## src/rtl/counter_monitor.sv

```systemverilog
// Passive sequence checker for a free-running counter bus: locks onto an
// incrementing stream, flags breaks and keeps saturating error/wrap statistics.
module counter_monitor #(
  parameter int WIDTH       = 5,
  parameter int LOCK_THRESH = 4,
  parameter int ERR_W       = 8
) (
  input  logic             clock,
  input  logic             reset,
  input  logic [WIDTH-1:0] count_in,
  input  logic             valid,
  input  logic             clear,
  output logic             locked,
  output logic             mismatch,
  output logic             error_sticky,
  output logic [ERR_W-1:0] error_count,
  output logic [ERR_W-1:0] wrap_count,
  output logic [WIDTH-1:0] expected
);

  // state  | meaning
  // HUNT   | no reference yet; next valid sample seeds the sequence
  // SYNC   | acquiring; counting consecutive in-sequence samples
  // LOCKED | sequence confirmed; breaks are reported as mismatches
  typedef enum logic [1:0] {
    HUNT   = 2'd0,
    SYNC   = 2'd1,
    LOCKED = 2'd2
  } state_t;

  localparam logic [3:0]       THRESH   = 4'(LOCK_THRESH);
  localparam logic [3:0]       RUN_MAX  = 4'hF;
  localparam logic [WIDTH-1:0] ALL_ONES = '1;
  localparam logic [ERR_W-1:0] CNT_MAX  = '1;

  state_t           state, state_nxt;
  logic [3:0]       run, run_nxt, run_inc;
  logic [WIDTH-1:0] expected_nxt, seed_nxt;
  logic [ERR_W-1:0] error_count_nxt, wrap_count_nxt;
  logic             mismatch_nxt, error_sticky_nxt;
  logic             hit;

  assign seed_nxt = count_in + WIDTH'(1);
  assign run_inc  = (run == RUN_MAX) ? run : run + 4'd1;
  assign hit      = (count_in == expected);

  always_comb begin
    state_nxt        = state;
    run_nxt          = run;
    expected_nxt     = expected;
    error_count_nxt  = error_count;
    wrap_count_nxt   = wrap_count;
    error_sticky_nxt = error_sticky;
    mismatch_nxt     = 1'b0;

    if (clear) begin
      state_nxt        = HUNT;
      run_nxt          = 4'd0;
      expected_nxt     = '0;
      error_count_nxt  = '0;
      wrap_count_nxt   = '0;
      error_sticky_nxt = 1'b0;
    end else if (valid) begin
      case (state)
        HUNT: begin
          expected_nxt = seed_nxt;
          run_nxt      = 4'd1;
          state_nxt    = (THRESH == 4'd1) ? LOCKED : SYNC;
        end

        SYNC: begin
          if (hit) begin
            expected_nxt = expected + WIDTH'(1);
            run_nxt      = run_inc;
            if (run_inc == THRESH) state_nxt = LOCKED;
          end else begin
            // Still acquiring: reseed silently rather than flagging an error.
            expected_nxt = seed_nxt;
            run_nxt      = 4'd1;
          end
        end

        LOCKED: begin
          if (hit) begin
            expected_nxt = expected + WIDTH'(1);
            run_nxt      = run_inc;
            if (count_in == ALL_ONES && wrap_count != CNT_MAX)
              wrap_count_nxt = wrap_count + ERR_W'(1);
          end else begin
            mismatch_nxt     = 1'b1;
            error_sticky_nxt = 1'b1;
            if (error_count != CNT_MAX)
              error_count_nxt = error_count + ERR_W'(1);
            expected_nxt = seed_nxt;
            run_nxt      = 4'd1;
            state_nxt    = (THRESH == 4'd1) ? LOCKED : SYNC;
          end
        end

        default: begin
          state_nxt = HUNT;
          run_nxt   = 4'd0;
        end
      endcase
    end
  end

  always_ff @(posedge clock or negedge reset) begin
    if (!reset) begin
      state        <= HUNT;
      run          <= 4'd0;
      expected     <= '0;
      mismatch     <= 1'b0;
      error_sticky <= 1'b0;
      error_count  <= '0;
      wrap_count   <= '0;
    end else begin
      state        <= state_nxt;
      run          <= run_nxt;
      expected     <= expected_nxt;
      mismatch     <= mismatch_nxt;
      error_sticky <= error_sticky_nxt;
      error_count  <= error_count_nxt;
      wrap_count   <= wrap_count_nxt;
    end
  end

  assign locked = (state == LOCKED);

endmodule

```

## config.mk

```make
export PLATFORM = ihp-sg13g2
export DESIGN_NAME = counter_monitor
export DESIGN_NICKNAME = d
export VERILOG_FILES = /design/src/rtl/counter_monitor.sv
export SDC_FILE = /design/constraint.sdc
export NUM_CORES = 1
export LEC_CHECK = 0
export ABC_CLOCK_PERIOD_IN_PS = 1400
export BUFFER_PORTS_ARGS = -buffer_cell sg13g2_buf_2
export CAP_MARGIN = 20
export CORE_MARGIN = 22
export CORE_UTILIZATION = 57
export CTS_BUF_LIST = sg13g2_buf_4
export CTS_CLUSTER_DIAMETER = 150
export DETAILED_ROUTE_END_ITERATION = 16
export PLACE_DENSITY = 0.8
export SLEW_MARGIN = 40
export SYNTH_ARGS = -nofsm -noshare
export SYNTH_HDL_FRONTEND = slang
export SYNTH_SLANG_ARGS = --single-unit
```

## constraint.sdc

```tcl
create_clock -name clock -period 1.4 [get_ports clock]
set_input_delay 0.07 -clock clock [delete_from_list [all_inputs] [get_ports clock]]
set_output_delay 0.07 -clock clock [all_outputs]
set_load 0.01 [all_outputs]
```

==> metrics.cfg, run 1 <==
[synthesis]
yosys-top-cells-area = dfrbpq_1, a21oi_1, nor2_1
synthTopCellsByCount = dfrbpq_1, nor2_1, nand2_1
yosysTopAreaCellShare_pct = 49.15
synth_seq_area_share_pct = 49.15
syn-num-nets = 184
synth_cell_types = 28
synth_seq_cells = 29
syn_inst = 175
syn-cell-area_mm2 = 0.002890
ys.flop_type = dfrbpq_1
yosys_warnings = 1
synth_top_area_cell = dfrbpq_1
synth_most_common_cell = dfrbpq_1
synth_area_per_cell_um2 = 16.52

[route]
wl_um = 5368
dr.max_layer_used = Metal5
num_vias = 1368
wl_metal2_um = 2984
metal3WireLength_um = 2211
detail-route-antenna-nets = 0
drc = 0
vias_per_cell = 6.107
routedWlPerCell_um = 23.96
drtPass1Iterations = 4
wl_metal4_um = 170
drtIter0Drc = 95

[hold_path]
hold_class = in -> reg
min_from = count_in[0]
whs_endpoint = expected[0]$_DFFE_PN0P_
min_delay_path_depth = 2

[floorplan]
n_tap_cell = 0
pin_count = 33
coreArea_mm2 = 0.004834
dieHeight_um = 115.2
start_util_pct = 59.80
rows = 18
die_w_um = 115.2
design.die.area_mm2 = 0.01327

[worst_setup_path]
ff2ff_setup_slack_ps = 110
r2r-start = error_count[1]$_DFFE_PN0P_
crit_family = simple AND/OR/NAND/NOR gates
worstPathCellList = nand4_1 -> nor3_1 -> a221oi_1 -> and2_1 -> mux2_1
r2r-end = error_count[1]$_DFFE_PN0P_
reg2reg_depth = 5
cp.required_ps = 1500
cp-end-kind = flip-flop
startpoint_type = flip-flop
slowest_delay_ps = 240
path_buf_inv = 0
critical_path_arrival_ps = 1380
critPathSlowestCell = dfrbpq_1
crit_fanout = 6
crit_type = reg -> reg

[clocking]
numCtsBuffers = 9
clock_path_buffers = 2
clkLatencyLatePin_ps = 220
cts_tree = built
clkTransAtPathRegs_ps = 40
post-cts-setup-buffers = 0
hold_buffers = 0
ctsResizeCount = 0
clock_sinks = 29
htree_levels = 3
root_buffer = buf_4

[sta]
maxSlewViolCount = 0
hold_viol_final = 0
worst_pin_slew_ps = 300.4
finalCritPeriodShare_pct = 91.99
fmax_mhz = 776.5
relSlewSlack_pct = 88.02
drv_fanout = 0
skew_ps = 8.869
grt_setup_unrepaired = false
worst_slack_ps = 112.1
finalCriticalPeriod_ps = 1288
final.setup.tns_ps = 0
setup_violations = 0

[final_layout]
synthToLayoutAreaGrowth_pct = 14.69
diodes = 0
fill_cells = 248
instances_no_fill = 224
drive_gt1_share_pct = 19.64
final_nets = 232

[pwr]
p_leak_nw = 109.9
ir_drop_mv = 5.269
total_power_mw = 1.674
p_per_area_mw_per_mm2 = 505.1

[placement]
portBuffers = 32
post-place-ws_ps = 136.4
post-place-cells = 212
gp_congestion = 0.5118
dp_hpwl_um = 4228

[global_route]
grt_max_degree = 9
antenna_found_initial = 0
overflow = 0
first_global_vias = 1391
grt_pass1_wl_um = 8632
grt_usage_pct = 5.790

[run_status]
status = complete, no violations

[job]
drv_cap = 0

==> cell families after synthesis <==
logic type | after synthesis | synth area share, %
AND/OR/NAND/NOR | 78 | 23.79
AO/OA/AOI/OAI | 35 | 12.18
flip-flops | 29 | 49.15
buffers and inverters | 15 | 4.959
XOR/XNOR | 11 | 5.524
multiplexers | 7 | 4.394
==> metrics by stage <==
stage	instance area, µm²	utilization [%]	hold WS [ps]
4_1_cts	3315	68.58	42.97
6_report	3315	68.58	55.28
2_1_floorplan	2890	-	151.7
5_1_grt	3315	68.58	55.70
3_5_place_dp	3168	65.54	272.1
3_3_place_gp	3168	65.54	267.3
==> power breakdown <==
part           internal [mW]  switching, mW
registers               1.13        0.00677
logic                 0.0336         0.0577
clock network          0.241          0.202
total                   1.41          0.266
==> worst max path at each step <==
stage	startpoint	endpoint	slack [ps]	cells after the start
global route	expected[1]$_DFFE_PN0P_	wrap_count[6]$_DFFE_PN0P_	30	5
floorplan	state[0]$_DFFE_PN0P_	wrap_count[6]$_DFFE_PN0P_	230	7
finish	error_count[1]$_DFFE_PN0P_	error_count[1]$_DFFE_PN0P_	110	5
global placement	expected[1]$_DFFE_PN0P_	wrap_count[6]$_DFFE_PN0P_	160	5
detailed placement	expected[1]$_DFFE_PN0P_	wrap_count[6]$_DFFE_PN0P_	140	5
CTS	expected[1]$_DFFE_PN0P_	wrap_count[6]$_DFFE_PN0P_	120	5
==> cell type report <==
| cell class | instances | area (µm²) | area share, % |
|---|---|---|---|
| Clock buffer | 9 | 130.6 | 3.941 |
| Sequential cell | 29 | 1421 | 42.86 |
| Timing Repair Buffer | 44 | 377.4 | 11.38 |
| Clock inverter | 3 | 16.33 | 0.4926 |
| Multi-Input combinational cell | 131 | 1326 | 40.01 |
| Inverter | 8 | 43.55 | 1.314 |
==> routing by layer <==
metal	vias up	GRT usage, %
Metal4	2	0.07040
Metal1	726	-
Metal3	43	8.497
Metal2	597	15.52
Metal5	-	0
==> flip-flops by register name, summed over array words and instances, names as in the netlist <==
signal	count
error_count	8
expected	5
state	2
run	4
mismatch	1
wrap_count	8
error_sticky	1
==> placed cells by master (no fill, tap or decap) <==
cell type / Yosys / routed
buf_2: 0 / 32
xor2_1: 9 / 9
a21oi_1: 16 / 16
nand2_1: 17 / 17
nor3_1: 5 / 5
a22oi_1: 1 / 1
nand2b_1: 2 / 2
nor3_2: 1 / 1
buf_4: 0 / 9
and4_1: 1 / 1
buf_1: 4 / 12
or2_2: 1 / 1
and3_2: 1 / 1
or4_1: 1 / 1
mux2_1: 7 / 7
nand3_1: 8 / 8
a21o_1: 3 / 3
dfrbpq_1: 29 / 29
o21ai_1: 11 / 11
and3_1: 2 / 2
inv_1: 8 / 11
nand3b_1: 2 / 2
nor2_1: 20 / 20
a221oi_1: 4 / 4
nand4_1: 4 / 4
nor4_1: 1 / 1
nor2b_1: 9 / 9
xnor2_1: 2 / 2
and2_1: 3 / 3
Note: power is estimated with default switching activity, not from simulation.
==> inputs of run 2 (changes only) <==
--- a/config.mk
+++ b/config.mk
@@ -9,11 +9,11 @@
 export BUFFER_PORTS_ARGS = -buffer_cell sg13g2_buf_2
 export CAP_MARGIN = 20
 export CORE_MARGIN = 22
-export CORE_UTILIZATION = 57
+export CORE_UTILIZATION = 55
 export CTS_BUF_LIST = sg13g2_buf_4
 export CTS_CLUSTER_DIAMETER = 150
 export DETAILED_ROUTE_END_ITERATION = 16
-export PLACE_DENSITY = 0.8
+export PLACE_DENSITY = 0.78
 export SLEW_MARGIN = 40
 export SYNTH_ARGS = -nofsm -noshare
 export SYNTH_HDL_FRONTEND = slang
==> metrics.cfg, run 2 (synthesis results as in run 1) <==
[floorplan]
die_w_um = 116.5
design.die.area_mm2 = 0.01357
dieHeight_um = 116.5
start_util_pct = 59.00
n_tap_cell = 0
coreArea_mm2 = 0.004899
pin_count = 33
rows = 18

[clocking]
clock_path_buffers = 2
clkTransAtPathRegs_ps = 40
hold_buffers = 0
cts_tree = built
htree_levels = 3
clock_sinks = 29
post-cts-setup-buffers = 0
clkLatencyLatePin_ps = 220
root_buffer = buf_4
ctsResizeCount = 0
numCtsBuffers = 9

[worst_setup_path]
critical_path_arrival_ps = 1410
crit_type = reg -> reg
crit_fanout = 6
startpoint_type = flip-flop
cp.required_ps = 1490
cp-end-kind = flip-flop

[final_layout]
final_common_cell = buf_2
fill_cells = 247
layout_common_cells = buf_2, dfrbpq_1, nor2_1
reg_top3 = error_count (8), wrap_count (8), expected (5)
postLayoutCoreUtil_pct = 67.67
final_area_mm2 = 0.003315
synthToLayoutAreaGrowth_pct = 14.69
instances_no_fill = 224
drive_gt1_share_pct = 19.64
diodes = 0
final_nets = 232

[sta]
finalCritPeriodShare_pct = 93.97
fmax_mhz = 760.1
drv_fanout = 0
maxSlewViolCount = 0
worst_pin_slew_ps = 352.9
hold_viol_final = 0
final.setup.tns_ps = 0
finalCriticalPeriod_ps = 1316
setup_violations = 0
grt_setup_unrepaired = false
worst_slack_ps = 84.36
relSlewSlack_pct = 85.93
skew_ps = 5.829
whs_ps = 54.66

[route]
wl_metal4_um = 154
wl_um = 5456
metal3WireLength_um = 2171
routedWlPerCell_um = 24.36
drc = 0
detail-route-antenna-nets = 0
wl_metal2_um = 3130
vias_per_cell = 6.067
num_vias = 1359
drtIter0Drc = 66
drtPass1Iterations = 4

[job]
drv_cap = 0

[placement]
placedInstanceArea_mm2 = 0.003168
post-place-ws_ps = 144.5
post-place-cells = 212
portBuffers = 32
gp_congestion = 0.5032
dp_hpwl_um = 4328

[run_status]
status = complete, no violations

[pwr]
power_frac_clock_pct = 26.3
pwr-share-seq_pct = 68.2
total_power_mw = 1.671
p_sw_share_pct = 15.76
comb_power_share_pct = 5.4
p_per_area_mw_per_mm2 = 504.2
p_sw_mw = 0.2634
internal-power_mw = 1.408
p_leak_nw = 114.7
ir_drop_mv = 2.923

[global_route]
grt_pass1_wl_um = 8611
grt_max_degree = 9
overflow = 0
first_global_vias = 1351
grt_usage_pct = 5.704
antenna_found_initial = 0

[hold_path]
hold_class = in -> reg

[run 2: cell counts in the layout (fill, tap and decap cells not counted)]
Identical to the previous run, type by type.
[run 2: critical path, cell delays in order, from the launching register on]
cell	delay (ps)
dfrbpq_1	240
nand4_1	200
nor3_1	230
a221oi_1	230
and2_1	150
mux2_1	140
[run 2: final timing paths]
path | startpoint | endpoint | slack (ps) | cells past startpoint
setup / recovery | error_count[1]$_DFFE_PN0P_ | error_count[1]$_DFFE_PN0P_ | 80 | 5
hold / removal | count_in[0] | expected[0]$_DFFE_PN0P_ | 50 | 2
setup reg to reg | error_count[1]$_DFFE_PN0P_ | error_count[1]$_DFFE_PN0P_ | 80 | 5
hold reg to reg | error_sticky$_DFFE_PN0P_ | error_sticky$_DFFE_PN0P_ | 290 | 2
max in group asynchronous | reset | run[2]$_DFFE_PN0P_ | 1030 | 2
min in group asynchronous | reset | wrap_count[5]$_DFFE_PN0P_ | 70 | 1
[run 2: power by group through the flow]
stage / Combinational [mW] / Sequential [mW] / Clock (mW)
floorplan: 0.0484 / 1.15 / 0
global placement: 0.0889 / 1.15 / 0
detailed placement: 0.0913 / 1.15 / 0
CTS: 0.0918 / 1.14 / 0.454
global route: 0.100 / 1.14 / 0.490
finish: 0.0908 / 1.14 / 0.440
[run 2: cell type report]
cell class / count / area (µm²) / share of cell area (%)
Timing Repair Buffer: 44 / 377.4 / 11.38
Multi-Input combinational cell: 131 / 1326 / 40.01
Clock inverter: 3 / 16.33 / 0.4926
Sequential cell: 29 / 1421 / 42.86
Clock buffer: 9 / 130.6 / 3.941
Inverter: 8 / 43.55 / 1.314
[run 2: layer usage]
| metal | GRT usage [%] | part of all wire [%] | up-vias |
|---|---|---|---|
| Metal5 | 0 | 0 | - |
| Metal4 | 0.03465 | 2.8 | 0 |
| Metal3 | 7.776 | 40 | 39 |
| Metal2 | 16.11 | 57 | 592 |
| Metal1 | - | - | 728 |
==> inputs of run 3 (changes only) <==
--- a/config.mk
+++ b/config.mk
@@ -9,11 +9,10 @@
 export BUFFER_PORTS_ARGS = -buffer_cell sg13g2_buf_2
 export CAP_MARGIN = 20
 export CORE_MARGIN = 22
-export CORE_UTILIZATION = 55
+export CORE_UTILIZATION = 40
 export CTS_BUF_LIST = sg13g2_buf_4
 export CTS_CLUSTER_DIAMETER = 150
 export DETAILED_ROUTE_END_ITERATION = 16
-export PLACE_DENSITY = 0.78
 export SLEW_MARGIN = 40
 export SYNTH_ARGS = -nofsm -noshare
 export SYNTH_HDL_FRONTEND = slang
==> metrics.cfg, run 3 (synthesis results as in run 1) <==
[clocking]
clkTransAtPathRegs_ps = 40
cts_tree = built
clock_path_buffers = 2
numCtsBuffers = 9
root_buffer = buf_4
clock_sinks = 29
clkLatencyLatePin_ps = 220
htree_levels = 3
hold_buffers = 0

[final_layout]
reg_top3 = error_count (8), wrap_count (8), expected (5)
instances_no_fill = 225
final_nets = 233
final_area_mm2 = 0.003329
layout_common_cells = buf_2, dfrbpq_1, nor2_1
drive_gt1_share_pct = 20.00
synthToLayoutAreaGrowth_pct = 15.19
diodes = 0
final_common_cell = buf_2

[pwr]
ir_drop_mv = 4.867
p_per_area_mw_per_mm2 = 501.7
p_leak_nw = 241.0

[worst_setup_path]
crit_fanout = 8
path_buf_inv = 0
crit_type = reg -> reg
r2r-start = expected[0]$_DFFE_PN0P_
startpoint_type = flip-flop
cp-startpoint = expected[0]$_DFFE_PN0P_
worstPathCellList = xor2_1 -> nor2_1 -> and4_1 -> and3_2 -> mux2_1
reg2reg_depth = 5
slowest_delay_ps = 310
critPathSlowestCell = and4_1
cp.required_ps = 1500
ff2ff_setup_slack_ps = 120
r2r-end = wrap_count[6]$_DFFE_PN0P_
critical_path_arrival_ps = 1380
crit_family = simple AND/OR/NAND/NOR gates
cp-end-kind = flip-flop

[sta]
hold_viol_final = 0
drv_fanout = 0
worst_pin_slew_ps = 353.9
final.setup.tns_ps = 0
finalCriticalPeriod_ps = 1277
skew_ps = 4.564
grt_setup_unrepaired = false
fmax_mhz = 783.1
finalCritPeriodShare_pct = 91.21
whs_ps = 62.51
maxSlewViolCount = 0
relSlewSlack_pct = 85.89
setup_violations = 0

[floorplan]
n_tap_cell = 0
pin_count = 33
die_w_um = 129.0
dieHeight_um = 129.0
design.die.area_mm2 = 0.01664
coreArea_mm2 = 0.007025
start_util_pct = 41.14
rows = 22

[placement]
post-place-cells = 213
placedInstanceArea_mm2 = 0.003175
dp_hpwl_um = 4054
portBuffers = 32
gp_congestion = 0.4735

[hold_path]
min_delay_path_depth = 2
hold_class = in -> reg
min_from = count_in[0]
whs_endpoint = expected[0]$_DFFE_PN0P_

[route]
num_vias = 1309
drtPass1Iterations = 4
routedWlPerCell_um = 23.56
drc = 0
wl_um = 5300
detail-route-antenna-nets = 0
vias_per_cell = 5.818
drtIter0Drc = 70

[global_route]
first_global_vias = 1350
grt_max_degree = 9
grt_usage_pct = 4.759
overflow = 0
grt_pass1_wl_um = 8337
antenna_found_initial = 0

[run_status]
status = complete, no violations

[job]
drv_cap = 0

-- run 3: cell types whose count changed in the layout (fill, tap and decap cells not counted) --
cell    previous run  this run
nor3_2             1         2
nor3_1             5         4
buf_1             12        13
-- run 3: final cells by class --
type,count,area (µm²)
Clock inverter,3,16.33
Inverter,8,43.55
Fill cell,438,3696
Sequential cell,29,1421
Clock buffer,9,130.6
Multi-Input combinational cell,131,1334
Timing Repair Buffer,45,384.7
-- run 3: power by group --
| group | internal (mW) | switching [mW] |
|---|---|---|
| combinational | 0.0340 | 0.0592 |
| sequential | 1.13 | 0.00629 |
| clock | 0.241 | 0.196 |
| total | 1.41 | 0.261 |
-- run 3: metrics by stage --
step           util, %  worst slack (ps)  power (mW)
6_report         47.39             123.0       1.670
5_1_grt          47.39             29.46       1.726
4_1_cts          47.29             114.3       1.684
3_5_place_dp     45.20             117.1       1.246
3_3_place_gp     45.20             169.9       1.244
2_1_floorplan        -             225.2       1.203
-- run 3: timing repair --
item / CTS / global route
hold endpoints to repair: 0 / 0
gates resized for setup: 0 / 1
setup endpoints to repair: 0 / 2
setup buffers: 0 / 0
-- run 3: how the worst max path moves through the flow --
| stage | to | slack, ps | cells past startpoint |
|---|---|---|---|
| after global routing | wrap_count[6]$_DFFE_PN0P_ | 30 | 5 |
| after global placement | wrap_count[6]$_DFFE_PN0P_ | 170 | 5 |
| after floorplan | wrap_count[6]$_DFFE_PN0P_ | 230 | 7 |
| after CTS | wrap_count[6]$_DFFE_PN0P_ | 110 | 5 |
| final | wrap_count[6]$_DFFE_PN0P_ | 120 | 5 |
| after detailed placement | wrap_count[6]$_DFFE_PN0P_ | 120 | 5 |
-- run 3: worst reg2reg max path, delay by kind of cell, from the launching register on --
| kind | cells | stage delay (ps) |
|---|---|---|
| simple gates | 3 | 710 |
| flops | 1 | 190 |
| mux | 1 | 160 |
| xor+xnor | 1 | 110 |
-- run 3: metal layers --
| metal | routed length (µm) | track usage (%) | vias to the layer above |
|---|---|---|---|
| Metal5 | 0 | 0 | - |
| Metal2 | 3117 | 12.42 | 571 |
| Metal4 | 58 | 0 | 0 |
| Metal1 | - | - | 726 |
| Metal3 | 2124 | 7.275 | 12 |
